This design was run with a modified .lib file in place of the original IHP SG13G2 PDK's. Gate delays, capacitances and power were changed (see the excerpt below), so these are not the results of the original IHP SG13G2. The PDK's .lef, .gds and wire RC files are unchanged.

===== config.mk =====
export PLATFORM = ihp-sg13g2
export DESIGN_NAME = pci_master_ctrl_flat
export DESIGN_NICKNAME = d
export VERILOG_FILES = /design/src/rtl/pci_pkg.sv /design/src/rtl/pci_master_ctrl_if.sv /design/src/rtl/pci_devsel_timer.sv /design/src/rtl/pci_master_ctrl.sv /design/src/flat_wrapper.sv
export SDC_FILE = /design/constraint.sdc
export NUM_CORES = 1
export LEC_CHECK = 0
export BUFFER_PORTS_ARGS = -buffer_cell sg13g2_buf_2
export CAP_MARGIN = 20
export CORE_MARGIN = 30
export CORE_UTILIZATION = 49
export CTS_CLUSTER_SIZE = 4
export DETAILED_ROUTE_END_ITERATION = 16
export HOLD_SLACK_MARGIN = 0.02
export LIB_FILES = /design/modified/sg13g2_stdcell_typ_1p20V_25C.lib
export PLACE_DENSITY = 0.88
export SLEW_MARGIN = 0
export SYNTH_ARGS = -nofsm -noshare
export SYNTH_HDL_FRONTEND = slang
export SYNTH_HIERARCHICAL = 1
export SYNTH_SLANG_ARGS = --single-unit

===== constraint.sdc =====
create_clock -name clk -period 2.86 [get_ports clk]
set_input_delay 0.286 -clock clk [delete_from_list [all_inputs] [get_ports clk]]
set_output_delay 0.286 -clock clk [all_outputs]
set_load 0.05 [all_outputs]

===== src/rtl/pci_pkg.sv =====
// pci_pkg: shared definitions for the PCI master controller.
//   pci_state_t   - master sequencer states
//   MEM_READ/MEM_WRITE - memory command codes (cmd[0] selects write)
//   DEVSEL_TIMEOUT_DEF / MAX_PHASES_DEF - default parameter values
//   clampCount    - maps a requested phase count onto 1..maxPhases
package pci_pkg;

  typedef enum logic [2:0] {
    IDLE = 3'd0,
    REQ  = 3'd1,
    ADDR = 3'd2,
    DATA = 3'd3,
    TURN = 3'd4
  } pci_state_t;

  localparam logic [3:0] MEM_READ  = 4'b0110;
  localparam logic [3:0] MEM_WRITE = 4'b0111;

  localparam int DEVSEL_TIMEOUT_DEF = 5;
  localparam int MAX_PHASES_DEF     = 7;

  // Zero phases makes no sense on the bus, so it runs as a single phase;
  // anything above the configured maximum is clipped to that maximum.
  function automatic logic [2:0] clampCount(input logic [2:0] dc, input int maxPhases);
    logic [2:0] r;
    if (dc == 3'd0) begin
      r = 3'd1;
    end else if (int'(dc) > maxPhases) begin
      r = 3'(maxPhases);
    end else begin
      r = dc;
    end
    return r;
  endfunction

endpackage


===== src/rtl/pci_master_ctrl_if.sv =====
// pci_master_ctrl_if: PCI bus signals between the master controller and a target.
//   master modport: drives req/frame/irdy/cbe/ad_out/ad_oe, samples gnt/devSelect/trdy/ad_in
//   slave modport : the mirror image, used by a target model
// All control lines are active-low. Handshake: a data phase transfers on
// exactly those clocks where irdy=0, trdy=0 and devSelect=0 together; the
// master holds irdy low for the whole data window, the target inserts wait
// states by holding trdy high, and trdy low without devSelect low is ignored.
interface pci_master_ctrl_if;
  import pci_pkg::*;

  logic        gnt;
  logic        devSelect;
  logic        trdy;
  logic [31:0] ad_in;
  logic        req;
  logic        frame;
  logic        irdy;
  logic [3:0]  cbe;
  logic [31:0] ad_out;
  logic        ad_oe;

  modport master (
    input  gnt, devSelect, trdy, ad_in,
    output req, frame, irdy, cbe, ad_out, ad_oe
  );

  modport slave (
    output gnt, devSelect, trdy, ad_in,
    input  req, frame, irdy, cbe, ad_out, ad_oe
  );

endinterface


===== src/rtl/pci_devsel_timer.sv =====
// pci_devsel_timer: counts data-phase clocks with devSelect high.
//   clk, rst  - clock, synchronous active-high reset
//   start     - clears the timer (asserted during the address phase)
//   devSelect - active-low target claim
//   enable    - high while the master is in its data window
//   expired   - high once TIMEOUT unclaimed clocks have elapsed
// A single low devSelect freezes the timer for the rest of the transaction.
module pci_devsel_timer
  import pci_pkg::*;
#(
  parameter int TIMEOUT = DEVSEL_TIMEOUT_DEF
) (
  input  logic clk,
  input  logic rst,
  input  logic start,
  input  logic devSelect,
  input  logic enable,
  output logic expired
);

  localparam int CW = $clog2(TIMEOUT + 1);

  logic [CW-1:0] count;
  logic          stopped;

  always_ff @(posedge clk) begin
    if (rst || start) begin
      count   <= '0;
      stopped <= 1'b0;
    end else if (enable && !stopped && !expired) begin
      if (!devSelect) begin
        stopped <= 1'b1;
      end else begin
        count <= count + CW'(1);
      end
    end
  end

  assign expired = !stopped && (count == CW'(TIMEOUT));

endmodule


===== src/rtl/pci_master_ctrl.sv =====
// pci_master_ctrl: single-initiator PCI master sequencer.
//   clk, rst      - clock, synchronous active-high reset
//   req_start     - one-cycle request pulse (ignored while busy)
//   cmd/addr/data_count - transaction descriptor, captured with req_start
//   wr_data       - write word for the current data phase
//   bus           - PCI bus (master modport)
//   rd_data/rd_valid - read word, valid on the completing clock
//   wr_data_req   - current write word consumed on this clock
//   busy/done/master_abort - status; done and master_abort are pulses
//   dbgState      - current sequencer state
module pci_master_ctrl
  import pci_pkg::*;
#(
  parameter int DEVSEL_TIMEOUT = DEVSEL_TIMEOUT_DEF,
  parameter int MAX_PHASES     = MAX_PHASES_DEF
) (
  input  logic                     clk,
  input  logic                     rst,
  input  logic                     req_start,
  input  logic [3:0]               cmd,
  input  logic [31:0]              addr,
  input  logic [2:0]               data_count,
  input  logic [31:0]              wr_data,
  pci_master_ctrl_if.master        bus,
  output logic [31:0]              rd_data,
  output logic                     rd_valid,
  output logic                     wr_data_req,
  output logic                     busy,
  output logic                     done,
  output logic                     master_abort,
  output pci_state_t               dbgState
);

  pci_state_t  state;
  pci_state_t  nextState;
  logic [3:0]  cmdQ;
  logic [31:0] addrQ;
  logic [2:0]  remaining;

  logic expired;
  logic abort;
  logic phaseDone;
  logic lastPhase;
  logic isWrite;

  pci_devsel_timer #(.TIMEOUT(DEVSEL_TIMEOUT)) u_timer (
    .clk      (clk),
    .rst      (rst),
    .start    (state == ADDR),
    .devSelect(bus.devSelect),
    .enable   (state == DATA),
    .expired  (expired)
  );

  assign isWrite   = cmdQ[0];
  assign lastPhase = (remaining == 3'd1);
  assign abort     = (state == DATA) && expired;
  // irdy is low for every DATA clock, so only the target side gates a phase.
  assign phaseDone = (state == DATA) && !abort && !bus.devSelect && !bus.trdy;

  assign busy     = (state != IDLE);
  assign dbgState = state;

  always_ff @(posedge clk) begin
    if (rst) begin
      state     <= IDLE;
      cmdQ      <= '0;
      addrQ     <= '0;
      remaining <= '0;
    end else begin
      state <= nextState;
      if (state == IDLE && req_start) begin
        cmdQ      <= cmd;
        addrQ     <= addr;
        remaining <= clampCount(data_count, MAX_PHASES);
      end else if (phaseDone) begin
        remaining <= remaining - 3'd1;
      end
    end
  end

  always_comb begin
    nextState    = state;
    bus.req      = 1'b1;
    bus.frame    = 1'b1;
    bus.irdy     = 1'b1;
    bus.cbe      = 4'b0000;
    bus.ad_out   = '0;
    bus.ad_oe    = 1'b0;
    rd_data      = '0;
    rd_valid     = 1'b0;
    wr_data_req  = 1'b0;
    done         = 1'b0;
    master_abort = 1'b0;

    case (state)
      IDLE: begin
        if (req_start) nextState = REQ;
      end
      REQ: begin
        bus.req = 1'b0;
        if (!bus.gnt) nextState = ADDR;
      end
      ADDR: begin
        bus.frame  = 1'b0;
        bus.ad_oe  = 1'b1;
        bus.ad_out = addrQ;
        bus.cbe    = cmdQ;
        nextState  = DATA;
      end
      DATA: begin
        bus.irdy  = 1'b0;
        bus.ad_oe = isWrite;
        if (isWrite) bus.ad_out = wr_data;
        // frame released on the final phase, or for the single abort clock
        bus.frame = lastPhase || abort;
        if (abort) begin
          master_abort = 1'b1;
          nextState    = TURN;
        end else if (phaseDone) begin
          if (isWrite) begin
            wr_data_req = 1'b1;
          end else begin
            rd_valid = 1'b1;
            rd_data  = bus.ad_in;
          end
          if (lastPhase) nextState = TURN;
        end
      end
      TURN: begin
        done      = 1'b1;
        nextState = IDLE;
      end
      default: nextState = IDLE;
    endcase
  end

endmodule


===== src/flat_wrapper.sv =====
// flat-port wrapper written by rule: the top's interface ports become plain ports
module pci_master_ctrl_flat import pci_pkg::*;
#(
  parameter int DEVSEL_TIMEOUT = DEVSEL_TIMEOUT_DEF,
  parameter int MAX_PHASES     = MAX_PHASES_DEF
)
  (clk, rst, req_start, cmd, addr, data_count, wr_data, rd_data, rd_valid, wr_data_req, busy, done, master_abort, dbgState, bus_gnt, bus_devSelect, bus_trdy, bus_ad_in, bus_req, bus_frame, bus_irdy, bus_cbe, bus_ad_out, bus_ad_oe);
  pci_master_ctrl_if bus_i ();
  input  logic clk;
  input  logic rst;
  input  logic req_start;
  input  logic [3:0] cmd;
  input  logic [31:0] addr;
  input  logic [2:0] data_count;
  input  logic [31:0] wr_data;
  output logic [31:0] rd_data;
  output logic rd_valid;
  output logic wr_data_req;
  output logic busy;
  output logic done;
  output logic master_abort;
  output pci_state_t dbgState;
  input wire logic [$bits(bus_i.gnt)-1:0] bus_gnt;
  input wire logic [$bits(bus_i.devSelect)-1:0] bus_devSelect;
  input wire logic [$bits(bus_i.trdy)-1:0] bus_trdy;
  input wire logic [$bits(bus_i.ad_in)-1:0] bus_ad_in;
  output wire logic [$bits(bus_i.req)-1:0] bus_req;
  output wire logic [$bits(bus_i.frame)-1:0] bus_frame;
  output wire logic [$bits(bus_i.irdy)-1:0] bus_irdy;
  output wire logic [$bits(bus_i.cbe)-1:0] bus_cbe;
  output wire logic [$bits(bus_i.ad_out)-1:0] bus_ad_out;
  output wire logic [$bits(bus_i.ad_oe)-1:0] bus_ad_oe;
  assign bus_i.gnt = bus_gnt;
  assign bus_i.devSelect = bus_devSelect;
  assign bus_i.trdy = bus_trdy;
  assign bus_i.ad_in = bus_ad_in;
  assign bus_req = bus_i.req;
  assign bus_frame = bus_i.frame;
  assign bus_irdy = bus_i.irdy;
  assign bus_cbe = bus_i.cbe;
  assign bus_ad_out = bus_i.ad_out;
  assign bus_ad_oe = bus_i.ad_oe;
  pci_master_ctrl #(.DEVSEL_TIMEOUT(DEVSEL_TIMEOUT), .MAX_PHASES(MAX_PHASES)) u_core (.clk(clk), .rst(rst), .req_start(req_start), .cmd(cmd), .addr(addr), .data_count(data_count), .wr_data(wr_data), .bus(bus_i), .rd_data(rd_data), .rd_valid(rd_valid), .wr_data_req(wr_data_req), .busy(busy), .done(done), .master_abort(master_abort), .dbgState(dbgState));
endmodule

===== ihp-sg13g2_excerpts/config.mk =====
# From ihp-sg13g2/config.mk (excerpt)
# The design's config.mk overrides what is set with ?=.
export DONT_USE_CELLS += \
sg13g2_lgcp_1 \
sg13g2_sighold \
sg13g2_slgcp_1 \
sg13g2_dfrbp_2
export CORE_MARGIN ?= 17.5
export PLACE_DENSITY ?= 0.65
export MIN_ROUTING_LAYER    ?= Metal2
export MAX_ROUTING_LAYER    ?= Metal5

===== ihp-sg13g2_excerpts/tech.lef =====
# From ihp-sg13g2/lef/sg13g2_tech.lef (excerpt)
LAYER Metal2
  TYPE ROUTING ;
  DIRECTION VERTICAL ;
  PITCH 0.48 ;
  WIDTH 0.20 ;
END Metal2
LAYER Metal3
  TYPE ROUTING ;
  DIRECTION HORIZONTAL ;
  PITCH 0.42 ;
  WIDTH 0.20 ;
END Metal3
LAYER Metal4
  TYPE ROUTING ;
  DIRECTION VERTICAL ;
  PITCH 0.48 ;
  WIDTH 0.20 ;
END Metal4
LAYER Metal5
  TYPE ROUTING ;
  DIRECTION HORIZONTAL ;
  PITCH 0.42 ;
  WIDTH 0.20 ;
END Metal5
# From ihp-sg13g2/lef/sg13g2_stdcell.lef (excerpt)
SITE CoreSite
  CLASS CORE ;
  SIZE 0.48 BY 3.78 ;
END CoreSite

===== ihp-sg13g2_excerpts/setRC.tcl =====
# From ihp-sg13g2/setRC.tcl (excerpt)
# kohm/um and pF/um, for estimates until the routed wires are extracted.
set_layer_rc -layer Metal2 -resistance 2.53519E-03 -capacitance 1.69121E-04
set_layer_rc -layer Metal3 -resistance 1.54329E-03 -capacitance 1.82832E-04
set_layer_rc -layer Metal4 -resistance 6.31424E-04 -capacitance 1.66454E-04
set_layer_rc -layer Metal5 -resistance 6.84051E-04 -capacitance 8.57431E-05
set_wire_rc -signal -resistance 2.07259E-03 -capacitance 1.73072E-04
set_wire_rc -clock -resistance 2.48603E-03 -capacitance 1.44812E-04

===== ihp-sg13g2_excerpts/modified/cells.lib =====
/* modified .lib (not the original values) */
/* An excerpt, not the whole library; the values are the modified ones that the flow read. It holds,
   for a selection of cell families, the type with the most total area after synthesis (run 1). It
   also covers part of the worst setup path after synthesis (run 1). Delay tables are given for some
   arcs of that path, cut to the rows and columns near its slews and loads. Further tables are
   examples, with their first few index points only. Everything else is left out. */
/* /design/modified/sg13g2_stdcell_typ_1p20V_25C.lib (modified) */
library (sg13g2_stdcell_typ_1p20V_25C) {
  delay_model : table_lookup;
  capacitive_load_unit (1,pf);
  leakage_power_unit : "1pW";
  time_unit : "1ns";
  voltage_unit : "1V";
  input_threshold_pct_fall : 50;
  input_threshold_pct_rise : 50;
  nom_voltage : 1.2;
  output_threshold_pct_fall : 50;
  output_threshold_pct_rise : 50;
  slew_lower_threshold_pct_fall : 20;
  slew_lower_threshold_pct_rise : 20;
  slew_upper_threshold_pct_fall : 80;
  slew_upper_threshold_pct_rise : 80;
  power_lut_template (POWER_7x7ds1) {
    variable_1 : input_transition_time;
    variable_2 : total_output_net_capacitance;
  }
  lu_table_template (TIMING_DELAY_7x7ds1) {
    variable_1 : input_net_transition;
    variable_2 : total_output_net_capacitance;
  }
  power_lut_template (passive_POWER_7x1ds1) {
    variable_1 : input_transition_time;
  }
  cell (sg13g2_a21oi_1) {
    area : 9.072;
    cell_leakage_power : 127.069;
    pin (Y) {
      direction : "output";
      function : "!((A1*A2)+B1)";
      timing () {
        related_pin : "A1";
        timing_sense : negative_unate;
        timing_type : combinational;
        cell_rise (TIMING_DELAY_7x7ds1) {
          index_1 ("0.0186, 0.0966, 0.174");
          index_2 ("0.001, 0.0234, 0.039");
          values ( \
            "0.0426883, 0.16262, 0.24455", \
            "0.0661095, 0.192157, 0.274473", \
            "0.0789303, 0.216991, 0.300355" \
          );
        }
      }
      internal_power () {
        related_pin : "B1";
        rise_power (POWER_7x7ds1) {
          index_1 ("0.0186, 0.0966");
          index_2 ("0.001, 0.0234");
          values ( \
            "0.00178587, 0.00214219", \
            "0.00173854, 0.00194401" \
          );
        }
      }
    }
    pin (A1) {
      direction : "input";
      capacitance : 0.00301392;
    }
    pin (A2) {
      direction : "input";
      capacitance : 0.00304949;
    }
    pin (B1) {
      direction : "input";
      capacitance : 0.00287829;
    }
  }
  cell (sg13g2_and2_1) {
    area : 9.072;
    cell_leakage_power : 317.879;
    pin (X) {
      direction : "output";
      function : "(A*B)";
      timing () {
        related_pin : "B";
        timing_sense : positive_unate;
        timing_type : combinational;
        cell_rise (TIMING_DELAY_7x7ds1) {
          index_1 ("0.0186, 0.0966");
          index_2 ("0.0234, 0.039, 0.0648");
          values ( \
            "0.118751, 0.155802, 0.216676", \
            "0.145702, 0.182801, 0.243699" \
          );
        }
      }
    }
    pin (A) {
      direction : "input";
      capacitance : 0.00292394;
    }
    pin (B) {
      direction : "input";
      capacitance : 0.00291654;
    }
  }
  cell (sg13g2_buf_4) {
    area : 14.5152;
    pin (X) {
      direction : "output";
      function : "A";
      timing () {
        related_pin : "A";
        timing_sense : positive_unate;
        timing_type : combinational;
        cell_fall (TIMING_DELAY_7x7ds1) {
          index_1 ("0.0186, 0.0966");
          index_2 ("0.001, 0.0936, 0.156");
          values ( \
            "0.069938, 0.141844, 0.181506", \
            "0.111827, 0.184862, 0.2247" \
          );
        }
      }
    }
    pin (A) {
      direction : "input";
      capacitance : 0.00277661;
    }
  }
  cell (sg13g2_buf_8) {
    area : 23.5872;
    cell_leakage_power : 803.52;
    pin (X) {
      direction : "output";
      function : "A";
    }
    pin (A) {
      direction : "input";
      capacitance : 0.00642433;
    }
  }
  cell (sg13g2_dfrbpq_1) {
    area : 48.9888;
    cell_leakage_power : 954.665;
    pin (Q) {
      direction : "output";
      function : "IQ";
      timing () {
        related_pin : "CLK";
        timing_sense : non_unate;
        timing_type : rising_edge;
        cell_rise (TIMING_DELAY_7x7ds1) {
          index_1 ("0.0186, 0.0966");
          index_2 ("0.039, 0.0648");
          values ( \
            "0.222492, 0.282863", \
            "0.254633, 0.314703" \
          );
        }
      }
    }
    pin (CLK) {
      direction : "input";
      capacitance : 0.0026035;
      internal_power () {
        rise_power (passive_POWER_7x1ds1) {
          index_1 ("0.0186, 0.0966");
          values ( \
            "0.00530246, 0.00511704" \
          );
        }
      }
    }
    pin (D) {
      direction : "input";
      capacitance : 0.00133444;
    }
    pin (RESET_B) {
      direction : "input";
      capacitance : 0.00478146;
    }
    ff (IQ,IQN) {
      clear : "RESET_B'";
      clocked_on : "CLK";
      next_state : "D";
    }
  }
  cell (sg13g2_inv_1) {
    area : 5.4432;
    cell_leakage_power : 95.1348;
    pin (Y) {
      direction : "output";
      function : "!(A)";
      timing () {
        related_pin : "A";
        timing_sense : negative_unate;
        timing_type : combinational;
        cell_rise (TIMING_DELAY_7x7ds1) {
          index_1 ("0.0186, 0.0966, 0.174");
          index_2 ("0.001, 0.0234, 0.039");
          values ( \
            "0.0199478, 0.08235, 0.124293", \
            "0.0386384, 0.123558, 0.167172", \
            "0.0479755, 0.156199, 0.2049" \
          );
        }
      }
    }
    pin (A) {
      direction : "input";
      capacitance : 0.00232263;
    }
  }
  cell (sg13g2_mux2_1) {
    area : 18.144;
    cell_leakage_power : 325.167;
    pin (X) {
      direction : "output";
      function : "(!S*A0)+(S*A1)";
      timing () {
        related_pin : "A0";
        timing_sense : positive_unate;
        timing_type : combinational;
        cell_rise (TIMING_DELAY_7x7ds1) {
          index_1 ("0.0186, 0.0966");
          index_2 ("0.001, 0.0234");
          values ( \
            "0.0769849, 0.1458", \
            "0.111591, 0.18073" \
          );
        }
      }
    }
    pin (A0) {
      direction : "input";
      capacitance : 0.00250249;
    }
    pin (A1) {
      direction : "input";
      capacitance : 0.00259615;
    }
    pin (S) {
      direction : "input";
      capacitance : 0.00454528;
    }
  }
  cell (sg13g2_nand2_1) {
    area : 7.2576;
    cell_leakage_power : 143.805;
    pin (Y) {
      direction : "output";
      function : "!(A*B)";
      internal_power () {
        related_pin : "B";
        rise_power (POWER_7x7ds1) {
          index_1 ("0.0186, 0.0966, 0.174");
          index_2 ("0.001, 0.0234, 0.039");
          values ( \
            "0.00172634, 0.00185691, 0.00183506", \
            "0.00159133, 0.00173643, 0.00174103", \
            "0.00169429, 0.00168186, 0.0017147" \
          );
        }
      }
    }
    pin (A) {
      direction : "input";
      capacitance : 0.00291479;
    }
    pin (B) {
      direction : "input";
      capacitance : 0.0030079;
    }
  }
  cell (sg13g2_nand3b_1) {
    area : 12.7008;
    pin (Y) {
      direction : "output";
      function : "!(!A_N*B*C)";
      timing () {
        related_pin : "C";
        timing_sense : negative_unate;
        timing_type : combinational;
        cell_fall (TIMING_DELAY_7x7ds1) {
          index_1 ("0.0186, 0.0966");
          index_2 ("0.001, 0.0234");
          values ( \
            "0.0415619, 0.135455", \
            "0.058803, 0.156596" \
          );
        }
      }
    }
    pin (A_N) {
      direction : "input";
      capacitance : 0.00224479;
    }
    pin (B) {
      direction : "input";
      capacitance : 0.00300282;
    }
    pin (C) {
      direction : "input";
      capacitance : 0.00301974;
    }
  }
  cell (sg13g2_nor2b_2) {
    area : 12.7008;
    pin (Y) {
      direction : "output";
      function : "!(A+!B_N)";
      timing () {
        related_pin : "B_N";
        timing_sense : positive_unate;
        timing_type : combinational;
        cell_rise (TIMING_DELAY_7x7ds1) {
          index_1 ("0.0186, 0.0966");
          index_2 ("0.001, 0.0468");
          values ( \
            "0.0659881, 0.179745", \
            "0.0979306, 0.211787" \
          );
        }
      }
    }
    pin (A) {
      direction : "input";
      capacitance : 0.00555822;
    }
    pin (B_N) {
      direction : "input";
      capacitance : 0.00262686;
    }
  }
  cell (sg13g2_nor3_1) {
    area : 9.072;
    cell_leakage_power : 159.741;
    pin (Y) {
      direction : "output";
      function : "!(A+B+C)";
    }
    pin (A) {
      direction : "input";
      capacitance : 0.00295076;
    }
    pin (B) {
      direction : "input";
      capacitance : 0.00296181;
    }
    pin (C) {
      direction : "input";
      capacitance : 0.00284078;
    }
  }
  cell (sg13g2_nor3_2) {
    area : 16.3296;
    pin (Y) {
      direction : "output";
      function : "!(A+B+C)";
      timing () {
        related_pin : "B";
        timing_sense : negative_unate;
        timing_type : combinational;
        cell_rise (TIMING_DELAY_7x7ds1) {
          index_1 ("0.0186, 0.0966");
          index_2 ("0.001, 0.0468");
          values ( \
            "0.0543459, 0.226292", \
            "0.0749646, 0.25073" \
          );
        }
      }
    }
    pin (A) {
      direction : "input";
      capacitance : 0.0056445;
    }
    pin (B) {
      direction : "input";
      capacitance : 0.00563676;
    }
    pin (C) {
      direction : "input";
      capacitance : 0.00546041;
    }
  }
  cell (sg13g2_o21ai_1) {
    area : 9.072;
    cell_leakage_power : 267.21;
    pin (Y) {
      direction : "output";
      function : "!((A1+A2)*B1)";
      timing () {
        related_pin : "A1";
        timing_sense : negative_unate;
        timing_type : combinational;
        cell_rise (TIMING_DELAY_7x7ds1) {
          index_1 ("0.0186, 0.0966, 0.174");
          index_2 ("0.001, 0.0234");
          values ( \
            "0.0701836, 0.234808", \
            "0.100116, 0.268834", \
            "0.119578, 0.297953" \
          );
        }
      }
    }
    pin (A1) {
      direction : "input";
      capacitance : 0.00354013;
    }
    pin (A2) {
      direction : "input";
      capacitance : 0.00350763;
    }
    pin (B1) {
      direction : "input";
      capacitance : 0.00337011;
    }
  }
  cell (sg13g2_or4_1) {
    area : 14.5152;
    cell_leakage_power : 254.423;
    pin (X) {
      direction : "output";
      function : "(A+B+C+D)";
      timing () {
        related_pin : "A";
        timing_sense : positive_unate;
        timing_type : combinational;
        cell_rise (TIMING_DELAY_7x7ds1) {
          index_1 ("0.0186, 0.0966");
          index_2 ("0.001, 0.0234, 0.039");
          values ( \
            "0.0466095, 0.0946618, 0.125149", \
            "0.0763347, 0.124281, 0.154779" \
          );
        }
      }
    }
    pin (A) {
      direction : "input";
      capacitance : 0.00258785;
    }
    pin (B) {
      direction : "input";
      capacitance : 0.00249715;
    }
    pin (C) {
      direction : "input";
      capacitance : 0.00246439;
    }
    pin (D) {
      direction : "input";
      capacitance : 0.00238229;
    }
  }
  cell (sg13g2_tiehi) {
    area : 7.2576;
    cell_leakage_power : 75.4859;
    pin (L_HI) {
      direction : "output";
      function : "1";
    }
  }
  cell (sg13g2_xnor2_1) {
    area : 14.5152;
    cell_leakage_power : 204.505;
    pin (Y) {
      direction : "output";
      function : "!(A^B)";
      timing () {
        related_pin : "A";
        timing_sense : non_unate;
        timing_type : combinational;
        cell_rise (TIMING_DELAY_7x7ds1) {
          index_1 ("0.0186, 0.0966");
          index_2 ("0.001, 0.0234");
          values ( \
            "0.0435169, 0.149132", \
            "0.0655502, 0.174866" \
          );
        }
      }
    }
    pin (A) {
      direction : "input";
      capacitance : 0.00539692;
    }
    pin (B) {
      direction : "input";
      capacitance : 0.00488478;
    }
  }
}

Results with the modified .lib:
Word-level counts from Yosys, hierarchy flattened --
Index checks and enable logic that the tools add are counted.
Cells by class: divide/modulo/power cells 0, $add $sub $neg 2, multiply operators 0, shift-type cells 0, $lt $le $gt $ge 0, muxes and demuxes 31, bitwise gates (word level) 1, eq/ne operators 10, reduce and logical (&&, ||, !) cells 22
Operators with widths (count):
- two-way mux 32 bit | 5
- one-hot mux 32 bit (2 select lines) | 1
- two-way mux 3 bit | 8
- two-way mux 1 bit | 13
- one-hot mux 3 bit (4 select lines) | 1
- logical AND 1 bit | 8
- equality test 3 x 1 -> 1 bit (second input constant) | 2
- equality test 3 x 2 -> 1 bit (second input constant) | 2
- equality test 3 bit (second input constant) | 2
- zero test 3 bit | 2
- inequality test 3 x 1 -> 1 bit (second input constant) | 2
- zero test 1 bit | 5
- two-way mux 4 bit | 1
- inequality test 2 bit (second input constant) | 2
- one-hot mux 1 bit (2 select lines) | 2
- AND reduction 2 bit | 2
- AND reduction 4 bit | 1
- adder 3 x 1 -> 3 bit (second input constant) | 1
- nonzero test 3 bit | 1
- subtractor 3 x 1 -> 3 bit (second input constant) | 1
- logical OR 1 bit | 2
- nonzero test 2 bit | 1
- inverter 1 bit | 1
Word-level totals: memory bits (read-only) 0, flip-flop bits (word level) 46, latch bits 0, input bits 109, memory bits (writable) 0, memories 0, logic and storage cells 72, output and inout bits 80

Depth between registers and ports, before layout --
Gate-level depths: netlist (run 1).
depth after elaboration 10, gate-level depth with buffers 7, gate-level depth less buffers 6

Modules after synthesis --
Netlist (run 1), hierarchy kept.
By module, submodules not included:
- pci_master_ctrl | cells each 326, times used 1, area an instance 4516.6 um^2, seq. area each 2057.5 um^2
- pci_devsel_timer | cells each 25, times used 1, area an instance 399.2 um^2, seq. area each 196.0 um^2

Least setup slack after synthesis (run 1) --
Ideal clock, no wire load.
path kind reg2out, start point register u_core.state[1], in the netlist u_core/dbgState[1], end point output rd_data[22], cell stages (with the launch flop) 8, arrival time 1209 ps, slack 1365 ps, required time 2574 ps, path buffers 3, cells stage by stage dfrbpq_1 -> buf_8 -> nand3b_1 -> buf_4 -> nor3_2 -> nor2b_2 -> buf_8 -> and2_1
On the way: word-level cells in the longest chain between the ends 9
Ends and longest elaborated chain:
- from (decl) | RTL line pci_master_ctrl.sv:34 | pci_state_t state;
- from (signal assigned) | RTL line pci_master_ctrl.sv:71 | state <= nextState;
- equality test 3 x 2 -> 1 bit * | RTL line pci_master_ctrl.sv:57, pci_master_ctrl.sv:59, pci_master_ctrl.sv:96
- logical AND 1 bit | RTL line pci_master_ctrl.sv:57 | assign abort = (state == DATA) && expired;
- zero test 1 bit | RTL line pci_master_ctrl.sv:59 | assign phaseDone = (state == DATA) && !abort && !bus.devSelect && !bus.trdy;
- logical AND 1 bit (3 in series) | RTL line pci_master_ctrl.sv:59
- two-way mux 32 bit | RTL line pci_master_ctrl.sv:120 | end else if (phaseDone) begin
- two-way mux 32 bit | RTL line pci_master_ctrl.sv:117 | if (abort) begin
- two-way mux 32 bit * | RTL line pci_master_ctrl.sv:96 | case (state)
- to (decl) | RTL line flat_wrapper.sv:16 | output logic [31:0] rd_data;
Mark *: on every way between the ends. The rest lies on a longest branch, timed or not.

Worst setup path after layout (run 1) --
start point register u_core.state[0], in the netlist u_core/dbgState[0], end point output bus_ad_out[21]
On the way: word-level cells in the longest chain between the ends 2, elaborated cells between the ends (all ways) 3, those cells by class eq/ne: 2; mux: 1
Ends and longest elaborated chain:
- equality test 3 x 2 -> 1 bit | RTL line pci_master_ctrl.sv:96
- one-hot mux 32 bit (2 select lines) * | RTL line pci_master_ctrl.sv:96
- to (decl) | RTL line flat_wrapper.sv:31 | output wire logic [$bits(bus_i.ad_out)-1:0] bus_ad_out;
Marked as above.

The excerpt's cells in the synthesized netlist (run 1) --
Instances and area:
- dfrbpq_1 | count 46, area of all instances 2253.5 um^2
- nand2_1 | count 75, area of all instances 544.3 um^2
- a21oi_1 | count 43, area of all instances 390.1 um^2
- and2_1 | count 38, area of all instances 344.7 um^2
- inv_1 | count 43, area of all instances 234.1 um^2
- buf_8 | count 5, area of all instances 117.9 um^2
- nor3_1 | count 8, area of all instances 72.6 um^2
- o21ai_1 | count 6, area of all instances 54.4 um^2
- or4_1 | count 3, area of all instances 43.5 um^2
- nand3b_1 | count 3, area of all instances 38.1 um^2
- nor3_2 | count 2, area of all instances 32.7 um^2
- buf_4 | count 2, area of all instances 29.0 um^2
- xnor2_1 | count 2, area of all instances 29.0 um^2
- mux2_1 | count 1, area of all instances 18.1 um^2
- tiehi | count 2, area of all instances 14.5 um^2
- nor2b_2 | count 1, area of all instances 12.7 um^2
- types not in the excerpt (10) | count 71, area of all instances 686.4 um^2
- all cells | count 351, area of all instances 4915.8 um^2

Worst setup path after synthesis (run 1), arc by arc --
Ideal clock, no wire load.
Launch: path kind reg2out, clock arrival at the launching flip-flop 0.0000 ns
Arcs:
- dfrbpq_1 | timing arc CLK->Q, edges rise->rise, input slew 0.0000 ns, load 0.0565 pF, arc delay 0.2559 ns
- buf_8 | timing arc A->X, edges rise->rise, input slew 0.1981 ns, load 0.0203 pF, arc delay 0.1476 ns
- nand3b_1 | timing arc C->Y, edges rise->fall, input slew 0.0361 ns, load 0.0027 pF, arc delay 0.0524 ns
- buf_4 | timing arc A->X, edges fall->fall, input slew 0.0522 ns, load 0.0701 pF, arc delay 0.1420 ns
- nor3_2 | timing arc B->Y, edges fall->rise, input slew 0.0752 ns, load 0.0106 pF, arc delay 0.1057 ns
- nor2b_2 | timing arc B_N->Y, edges rise->rise, input slew 0.0892 ns, load 0.0285 pF, arc delay 0.1633 ns
- buf_8 | timing arc A->X, edges rise->rise, input slew 0.1146 ns, load 0.0768 pF, arc delay 0.1453 ns
- and2_1 | timing arc B->X, edges rise->rise, input slew 0.0608 ns, load 0.0500 pF, arc delay 0.1964 ns
At the end point: arrival time 1.2086 ns, required time 2.5740 ns, slack 1.3654 ns

Results with the modified .lib:
==> impl_metrics.yaml, run 1 <==
placement:
  dpl.hpwl_um: 14410
  place_congestion: 0.6593
  dpl_cell_area_sq_um: 6878
  place_inst: 589
  portBuffers: 188
  place_ws_ns: 1.128
finish:
  final_cell_mix: "buf_2, nand2_1, dfrbpq_1, tiehi"
  utilization_pct: 71.73
  fin_nets: 709
  seq_area_sq_um: 2253
  fin_cells: 600
  multi_input_comb_area_sq_um: 2119
  num_antenna_cells: 0
  layout_commonest_cell: "buf_2"
  drive_above_1_share_pct: 33.67
  fin_area_sq_um: 7038
  area_growth_syn_to_layout_pct: 43.14
  fillCellCount: 485
critical_path:
  startpoint: "u_core/dbgState[0]"
  cpMaxStageDelayCell: "buf_1"
  crit_fanout: 8
  cp_top_family: "buffers and inverters"
  critPathMaxStageDelay_ns: 0.22
  r2r-end: "u_core/u_timer/count[2]"
  required_ns: 2.57
  r2r-start: "u_core/dbgState[1]"
  crit_top_cell: "buf_1"
  critPathArrivalTime_ns: 1.69
  cp-start-kind: "register"
  crit_path_cell_trace: "nor2b_1 -> and3_1 -> buf_1 -> buf_1 -> buf_1 -> a22oi_1 -> inv_1 -> buf_2"
  ff2ff_path_depth: 7
  cp-end-kind: "output pin"
  path_class: "register to output pin"
  cp_num_buf_inv: 5
  cp.depth: 8
  worstSetupEndpoint: "bus_ad_out[21]"
  reg2reg_setup_slack_ns: 1.47
pwr:
  p_per_area_nw_per_um2: 138.8
  irDropWorstVdd_mv: 2.144
  finalPower_mw: 0.9770
  power.leakage_nw: 293.5
outcome:
  status: "completed"
global_route:
  grt_max_degree: 9
  first_global_vias: 3023
  overflow: 0
  antenna_found_initial: 0
  track_usage_pct: 8.178
  grt_first_pass_wirelength_um: 22820
die:
  die_area_sq_um: 25660
  num_tap_cells: 0
  rows: 26
  core_sq_um: 9812
  die_y_um: 160.2
  initial_core_util_pct: 50.11
  ioPinCount: 189
  die_x_um: 160.2
sta:
  worst_slew_pin_slew_ns: 0.3006
  rsz0062_at_grt: "no"
  post-route-period-util_pct: 69.05
  layout_setup_ws_ns: 0.8851
  setup_viol: 0
  min_period_ns: 1.975
  slew_viol_final: 0
  finalSetupTns_ns: 0
  drv_fanout: 0
  hold_ws_ns: 0.1944
  fmax_mhz: 506.3
  hold_viol_final: 0
  skew_ns: 0.003273
  relSlewSlack_pct: 88.01
logic_synthesis:
  yosys_warnings: 5
  synth_area_leaders: "dfrbpq_1, nand2_1, a21oi_1"
  synth_top_area_share_pct: 45.84
  syn_area_per_cell_sq_um: 14.01
  syn_inst: 351
  yosys_register_bits: 46
  synth_top_area_cell: "dfrbpq_1"
  synth_area_sq_um: 4917
  yosysSeqAreaShare_pct: 45.84
  synthDistinctLibCells: 26
clocking:
  cts_root_buf: "buf_4"
  cts_buffers: 9
  cts_tree: "done"
  clk_latency_ns: 0.24
  cts_resized: 0
  clk_pin_slew_ns: 0.05
  cts_buffer_depth: 2
  cts_setup_buffers: 0
  cts_hold_buf: 0
  ctsHtreeMaxLevel: 3
  cts_sinks: 46
worst_hold_path:
  holdPathStages: 3
  min_path_type: "primary input to register"
route:
  drc_errors: 0
  vias_per_cell: 5.087
  drt_iter0_drc: 127
  avgRoutedWirePerCell_um: 27.08
  vias: 3052
  dr.pass1.iters: 4
  wl_um: 16250
  ant_nets: 0
job:
  maxCapViolCount: 0
==> routing by layer <==
metal	up-vias	global-route usage, %	wire length [um]
Metal4	0	0	187
Metal1	1631	-	-
Metal3	51	15.91	8723
Metal2	1370	16.79	7334
Metal5	-	0	0
==> where the power goes <==
part | internal [mW] | switching (mW)
logic | 0.0835 | 0.181
clock network | 0.118 | 0.123
registers | 0.448 | 0.0230
==> registers in the layout (all words and copies together) (netlist names) <==
signal	flops
u_core/u_timer/stopped	1
u_core/addrQ	32
u_core/u_timer/count	3
u_core/cmdQ	4
u_core/dbgState	3
u_core/remaining	3
==> cell type report <==
class	count	area share (%)
Tie cell	46	4.743
Multi-Input combinational cell	234	30.11
Timing Repair Buffer	220	27.53
Clock buffer	11	2.269
Inverter	43	3.326
Sequential cell	46	32.02
==> synthesized netlist by cell type <==
| cell | count |
|---|---|
| nand2_1 | 75 |
| dfrbpq_1 | 46 |
| a21oi_1 | 43 |
| inv_1 | 43 |
| and2_1 | 38 |
| a22oi_1 | 32 |
| buf_1 | 13 |
| nor2_1 | 8 |
| nor3_1 | 8 |
| buf_2 | 6 |
| o21ai_1 | 6 |
| buf_8 | 5 |
| nand3b_1 | 3 |
| nor2b_1 | 3 |
| or2_1 | 3 |
| or4_1 | 3 |
| a221oi_1 | 2 |
| and3_1 | 2 |
| buf_4 | 2 |
| nor3_2 | 2 |
| tiehi | 2 |
| xnor2_1 | 2 |
| a21o_1 | 1 |
| mux2_1 | 1 |
| nor2b_2 | 1 |
| nor4_1 | 1 |
==> worst min-delay path, stage by stage <==
cell     delay (ns)
buf_2          0.06
nand2_1        0.02
a21oi_1        0.04
==> cell families (layout without fill, tap and decap cells) <==
kind of cell / count (synthesis) / after routing / synth area share (%)
simple gates: 147 / 147 / 25.17
compound gates: 84 / 84 / 16.95
buf+inv: 69 / 274 / 10.78
flops: 46 / 46 / 45.84
other cells: 2 / 46 / 0.2953
xor+xnor: 2 / 2 / 0.5906
mux: 1 / 1 / 0.3691
==> worst min-delay path by stage <==
stage / startpoint / end / slack [ns]
3_5_place_dp: u_core/u_timer/count[0] / u_core/u_timer/count[0] / 0.24
5_1_grt: addr[8] / u_core/addrQ[8] / 0.17
6_report: addr[9] / u_core/addrQ[9] / 0.19
3_3_place_gp: u_core/u_timer/count[0] / u_core/u_timer/count[0] / 0.23
4_1_cts: addr[9] / u_core/addrQ[9] / 0.18
2_1_floorplan: u_core/u_timer/count[0] / u_core/u_timer/count[0] / 0.22
Power figures use the tool's default switching activity.
==> run 2, diff against run 1 <==
--- a/config.mk
+++ b/config.mk
@@ -5,15 +5,16 @@
 export SDC_FILE = /design/constraint.sdc
 export NUM_CORES = 1
 export LEC_CHECK = 0
+export ABC_AREA = 1
 export BUFFER_PORTS_ARGS = -buffer_cell sg13g2_buf_2
 export CAP_MARGIN = 20
 export CORE_MARGIN = 30
-export CORE_UTILIZATION = 49
+export CORE_UTILIZATION = 47
 export CTS_CLUSTER_SIZE = 4
 export DETAILED_ROUTE_END_ITERATION = 16
 export HOLD_SLACK_MARGIN = 0.02
 export LIB_FILES = /design/modified/sg13g2_stdcell_typ_1p20V_25C.lib
-export PLACE_DENSITY = 0.88
+export PLACE_DENSITY = 0.82
 export SLEW_MARGIN = 0
 export SYNTH_ARGS = -nofsm -noshare
 export SYNTH_HDL_FRONTEND = slang
==> constraint.sdc (replaced) <==
create_clock -name clk -period 1.9 [get_ports clk]
set_input_delay 0.19 -clock clk [delete_from_list [all_inputs] [get_ports clk]]
set_output_delay 0.19 -clock clk [all_outputs]
set_load 0.05 [all_outputs]
Results with the modified .lib:
==> run 2 against run 1 <==
  * Utilization decreased by 5.4 points
  * Via count rose by 8.0%
  * Global-route usage is 0.47 points lower
  * Wire length increased by 3.0%
  * Sequential share of layout area decreased by 2.1 points
  * Clock-buffer cell count unchanged
  * Design area up 7.2%
  * Die area grew 10%
  * Worst setup slack got worse by 0.64 ns
  * Critical path type unchanged
  * Register-to-register slack worse by 0.80 ns
  * Final cell count rose by 13%
==> impl_metrics.yaml, run 2 <==
route:
  vias_per_cell: 4.876
  wl_metal2_um: 8463
  vias: 3296
  ant_nets: 0
  metal3_length_um: 7925
  drc_errors: 0
  wl_um: 16730
  metal4WireLength_um: 343
  top_layer_used: "Metal4"
  avgRoutedWirePerCell_um: 24.75
  drt_iter0_drc: 157
  dr.pass1.iters: 4
finish:
  area_growth_syn_to_layout_pct: 37.33
  final_cell_mix: "buf_2, nand2_1, inv_1, dfrbpq_1, tiehi"
  drive_above_1_share_pct: 35.50
  num_antenna_cells: 0
  layout_commonest_cell: "buf_2"
  largest_register: "u_core/addrQ"
  fin_nets: 785
  fillCellCount: 638
  largest_reg_flops: 32
  fin_area_sq_um: 7542
  fin_cells: 676
  seq_area_sq_um: 2253
  multi_input_comb_area_sq_um: 2509
  largestRegisters: "u_core/addrQ: 32 flops, u_core/cmdQ: 4 flops"
sta:
  drv_fanout: 0
  min_period_ns: 1.658
  finalSetupTns_ns: 0
  rsz0062_at_grt: "no"
  post-route-period-util_pct: 87.24
  setup_viol: 0
  fmax_mhz: 603.3
  relSlewSlack_pct: 89.51
  skew_ns: 0.005479
  worst_slew_pin_slew_ns: 0.2631
  slew_viol_final: 0
  hold_ws_ns: 0.09896
  hold_viol_final: 0
logic_synthesis:
  syn_inst: 424
  yosys_register_bits: 46
  synth_top_area_cell: "dfrbpq_1"
  synth_area_sq_um: 5492
  synth.most_common_cell: "nand2_1"
  synth_area_leaders: "dfrbpq_1, nand2_1, nor2b_2"
  synth_top_area_share_pct: 41.03
  synthDistinctLibCells: 23
  synth_common_cells: "nand2_1, inv_1, dfrbpq_1, a21oi_1, o21ai_1"
  yosysSeqAreaShare_pct: 41.03
  syn_area_per_cell_sq_um: 12.95
  yosys_warnings: 5
  synthFlopType: "dfrbpq_1"
critical_path:
  critPathMaxStageDelay_ns: 0.20
  required_ns: 1.71
  r2r-end: "u_core/cmdQ[3]"
  r2r-start: "u_core/dbgState[0]"
  reg2reg_setup_slack_ns: 0.67
  critPathArrivalTime_ns: 1.47
  path_class: "register to output pin"
  cp-start-kind: "register"
  crit_path_cell_trace: "inv_1 -> nand3_1 -> nor2_2 -> buf_1 -> buf_1 -> nand2_1 -> o21ai_1 -> buf_2"
  ff2ff_path_depth: 7
  crit_top_cell: "buf_1"
  cpMaxStageDelayCell: "buf_2"
  cp_top_family: "buffers and inverters"
  cp-end-kind: "output pin"
  cp_num_buf_inv: 4
  cp.depth: 8
  crit_fanout: 8
die:
  ioPinCount: 189
  core_sq_um: 11380
  die_area_sq_um: 28260
  die_y_um: 168.1
  rows: 28
  num_tap_cells: 0
  die_x_um: 168.1
  initial_core_util_pct: 48.26
clocking:
  cts_resized: 0
  clk_pin_slew_ns: 0.05
  cts_tree: "done"
  cts_root_buf: "buf_4"
  cts_sinks: 46
  cts_setup_buffers: 0
  cts_hold_buf: 0
  cts_buffer_depth: 2
  cts_buffers: 9
  ctsHtreeMaxLevel: 3
  clk_latency_ns: 0.25
placement:
  portBuffers: 188
  dpl.hpwl_um: 14770
  dpl_cell_area_sq_um: 7383
  place_inst: 665
  place_congestion: 0.6249
global_route:
  overflow: 0
  antenna_found_initial: 0
  grt_max_degree: 9
  first_global_vias: 3432
  grt_first_pass_wirelength_um: 23930
  track_usage_pct: 7.707
pwr:
  irDropWorstVdd_mv: 4.916
  power.leakage_nw: 378.3
  p_per_area_nw_per_um2: 225.8
job:
  maxCapViolCount: 0
worst_hold_path:
  min_path_type: "primary input to register"
  hold_start: "cmd[2]"
  holdPathStages: 3
  hold_end: "u_core/cmdQ[2]"
outcome:
  status: "completed"
-- run 2: cell types whose count changed after synthesis, sizes merged, moves of 6 or more --
cell and change:
a21oi -6, a22oi -32, and2 -38, inv +17, nand2 +67, nand2b +6
nand3 +12, nor2 +12, nor2b +32, nor3 -9, o21ai +27
-- run 2: metal layers --
layer,track usage [%],vias to the layer above
Metal2,18.40,1446
Metal3,13.00,64
Metal5,0,-
Metal1,-,1786
Metal4,0,0
-- run 2: where the power goes --
part / total [mW] / switching [mW] / internal (mW)
sequential: 0.729 / 0.0387 / 0.690
clock: 0.377 / 0.199 / 0.178
combinational: 0.598 / 0.408 / 0.190
-- run 2: cell type report --
cell class / instances / share of cell area [%]
Sequential cell: 46 / 29.88
Tie cell: 46 / 4.426
Multi-Input combinational cell: 293 / 33.27
Timing Repair Buffer: 220 / 25.69
Clock buffer: 11 / 2.117
Inverter: 60 / 4.619
-- run 2: logic make-up after synthesis --
| group | Yosys count | synth area share (%) |
|---|---|---|
| DFF | 46 | 41.03 |
| AOI/OAI and AO/OA | 70 | 11.56 |
| and+or+nand+nor | 223 | 34.13 |
| other | 2 | 0.2643 |
| buffers and inverters | 83 | 13.02 |
-- run 2: per-stage QoR --
step / total power, mW / worst slack [ns] / util (%)
finish: 1.703 / 0.2424 / 66.28
global route: 1.818 / 0.1151 / 66.28
CTS: 1.720 / 0.2205 / 66.28
detailed placement: 1.335 / 0.4970 / 64.88
global placement: 1.315 / 0.6001 / 64.88
floorplan: 1.162 / 0.4969 / -
-- run 2: worst max-delay path by stage --
stage	endpoint	slack (ns)	start
floorplan	bus_ad_out[0]	0.50	u_core/dbgState[0]
global placement	rd_data[16]	0.60	bus_devSelect
detailed placement	bus_ad_out[8]	0.50	u_core/dbgState[1]
CTS	bus_ad_out[8]	0.22	u_core/dbgState[1]
global route	bus_ad_out[11]	0.12	u_core/dbgState[2]
finish	bus_ad_out[8]	0.24	u_core/dbgState[2]
-- run 2: worst min-delay path, cell delays in order --
cell     delay, ns
buf_2         0.06
nand2_1       0.02
a21oi_1       0.04
==> run 3, diff against run 2 <==
==> constraint.sdc (replaced) <==
create_clock -name clk -period 1.9 [get_ports clk]
set_input_delay 0.095 -clock clk [delete_from_list [all_inputs] [get_ports clk]]
set_output_delay 0.095 -clock clk [all_outputs]
set_load 0.05 [all_outputs]
Results with the modified .lib:
==> run 3 against run 2 <==
  * Die area stayed put
  * Final cell count rose by 5.5%
  * First-iteration DRC count rose by 41%
  * Global-route usage rose by 0.70 points
  * Sequential power barely moved
  * Register-to-register slack about the same
  * Wire length is 8.0% higher
  * Sequential share of layout area shrank 2.2 points
  * Clock skew shrank 0.0013 ns
  * Clock power about the same
  * Clock-buffer cell count unchanged
  * Critical endpoint is now bus_ad_out[10]
==> impl_metrics.yaml, run 3 (synthesis gave the netlist of run 2 again) <==
outcome:
  status: "completed"
route:
  dr.pass1.iters: 4
  drc_errors: 0
  ant_nets: 0
  vias: 3531
  wl_um: 18070
  wl_metal2_um: 9316
  avgRoutedWirePerCell_um: 25.35
  vias_per_cell: 4.952
  metal3_length_um: 8204
  metal4WireLength_um: 549
  drt_iter0_drc: 221
pwr:
  irDropWorstVdd_mv: 5.244
  switching_share_pct: 37.53
  intPower_mw: 1.091
  p_comb_share_pct: 36.8
  finalPower_mw: 1.746
  p_switching_mw: 0.6555
  p_per_area_nw_per_um2: 214.4
  pwr-share-clk_pct: 21.4
  seq_power_share_pct: 41.8
  power.leakage_nw: 350.7
finish:
  final_cell_mix: "buf_2, nand2_1, inv_1, dfrbpq_1, tiehi"
  seq_area_sq_um: 2253
  fin_nets: 822
  largest_register: "u_core/addrQ"
  largestRegisters: "u_core/addrQ: 32 flops, u_core/cmdQ: 4 flops"
  area_growth_syn_to_layout_pct: 48.33
  fin_area_sq_um: 8147
  fillCellCount: 564
  fin_cells: 713
  layout_commonest_cell: "buf_2"
  drive_above_1_share_pct: 33.66
  num_antenna_cells: 0
  utilization_pct: 71.59
  multi_input_comb_area_sq_um: 2509
  largest_reg_flops: 32
job:
  maxCapViolCount: 0
critical_path:
  required_ns: 1.80
  ff2ff_path_depth: 9
  cp-end-kind: "output pin"
  reg2reg_setup_slack_ns: 0.67
  cp-start-kind: "register"
  crit_fanout: 8
  r2r-start: "u_core/dbgState[0]"
  critPathArrivalTime_ns: 1.45
  path_class: "register to output pin"
  r2r-end: "u_core/remaining[0]"
sta:
  hold_ws_ns: 0.07462
  min_period_ns: 1.544
  skew_ns: 0.004197
  fmax_mhz: 647.7
  post-route-period-util_pct: 81.26
  rsz0062_at_grt: "no"
  relSlewSlack_pct: 90.08
  drv_fanout: 0
  layout_setup_ws_ns: 0.3561
  setup_viol: 0
  worst_slew_pin_slew_ns: 0.2488
  slew_viol_final: 0
  hold_viol_final: 0
  finalSetupTns_ns: 0
global_route:
  antenna_found_initial: 0
  track_usage_pct: 8.406
  first_global_vias: 3487
  grt_first_pass_wirelength_um: 25990
  overflow: 0
  grt_max_degree: 9
die:
  core_sq_um: 11380
  die_area_sq_um: 28260
  die_x_um: 168.1
  ioPinCount: 189
  num_tap_cells: 0
  die_y_um: 168.1
  initial_core_util_pct: 48.26
  rows: 28
clocking:
  clk_pin_slew_ns: 0.05
  cts_buffer_depth: 2
  ctsHtreeMaxLevel: 3
  cts_buffers: 9
  clk_latency_ns: 0.25
  cts_root_buf: "buf_4"
  cts_sinks: 46
  cts_tree: "done"
placement:
  dpl_cell_area_sq_um: 7383
  place_congestion: 0.6343
  place_ws_ns: 0.6413
  dpl.hpwl_um: 14830
  portBuffers: 188
  place_inst: 665
worst_hold_path:
  hold_end: "u_core/u_timer/count[0]"
  holdPathStages: 5
  hold_start: "bus_devSelect"
  min_path_type: "primary input to register"
==> run 3: cell count changes in the layout (fill, tap and decap cells not counted) <==
cell	previous run	this run
dlygate4sd3_1	0	37
==> run 3: final cells by class <==
| cell class | count | area share (%) |
|---|---|---|
| clock buffers | 11 | 1.960 |
| inverters | 60 | 4.276 |
| multi-input cells | 293 | 30.80 |
| flip-flops and latches | 46 | 27.66 |
| tie cells | 46 | 4.098 |
| repair buffers | 257 | 31.20 |
==> run 3: critical path: stages, from the launching register on <==
cell	delay (ns)
dfrbpq_1	0.18
inv_1	0.05
nand3_1	0.12
nor2_2	0.15
buf_1	0.17
buf_1	0.22
nand2_1	0.07
o21ai_1	0.05
buf_2	0.19
==> run 3: repair_timing <==
item | CTS | global route
hold buffers | 37 | 0
setup buffers | 0 | 0
hold endpoints to repair | 37 | 0
resized for setup | 0 | 0
==> run 3: power groups by stage <==
stage,sequential [mW],combinational [mW],clock [mW]
after floorplan,0.741,0.421,0
after global placement,0.734,0.584,0
after detailed placement,0.738,0.598,0
after CTS,0.730,0.641,0.391
after global routing,0.736,0.709,0.420
final,0.730,0.643,0.374
==> run 3: metal layers <==
metal | up-vias | share of wire [%] | GRT usage [%]
Metal5 | - | 0 | 0
Metal4 | 0 | 3.0 | 0.2365
Metal3 | 82 | 45 | 13.44
Metal2 | 1584 | 52 | 20.78
Metal1 | 1865 | - | -
==> run 3: worst max-delay path by stage <==
stage / to / startpoint / depth (start not counted) / slack, ns
finish: bus_ad_out[10] / u_core/dbgState[2] / 8 / 0.36
detailed placement: bus_ad_out[7] / u_core/dbgState[2] / 8 / 0.64
CTS: bus_ad_out[7] / u_core/dbgState[2] / 8 / 0.34
global placement: rd_data[10] / u_core/u_timer/count[1] / 10 / 0.69
floorplan: bus_ad_out[0] / u_core/dbgState[0] / 5 / 0.59
global route: bus_ad_out[6] / u_core/dbgState[2] / 8 / 0.16
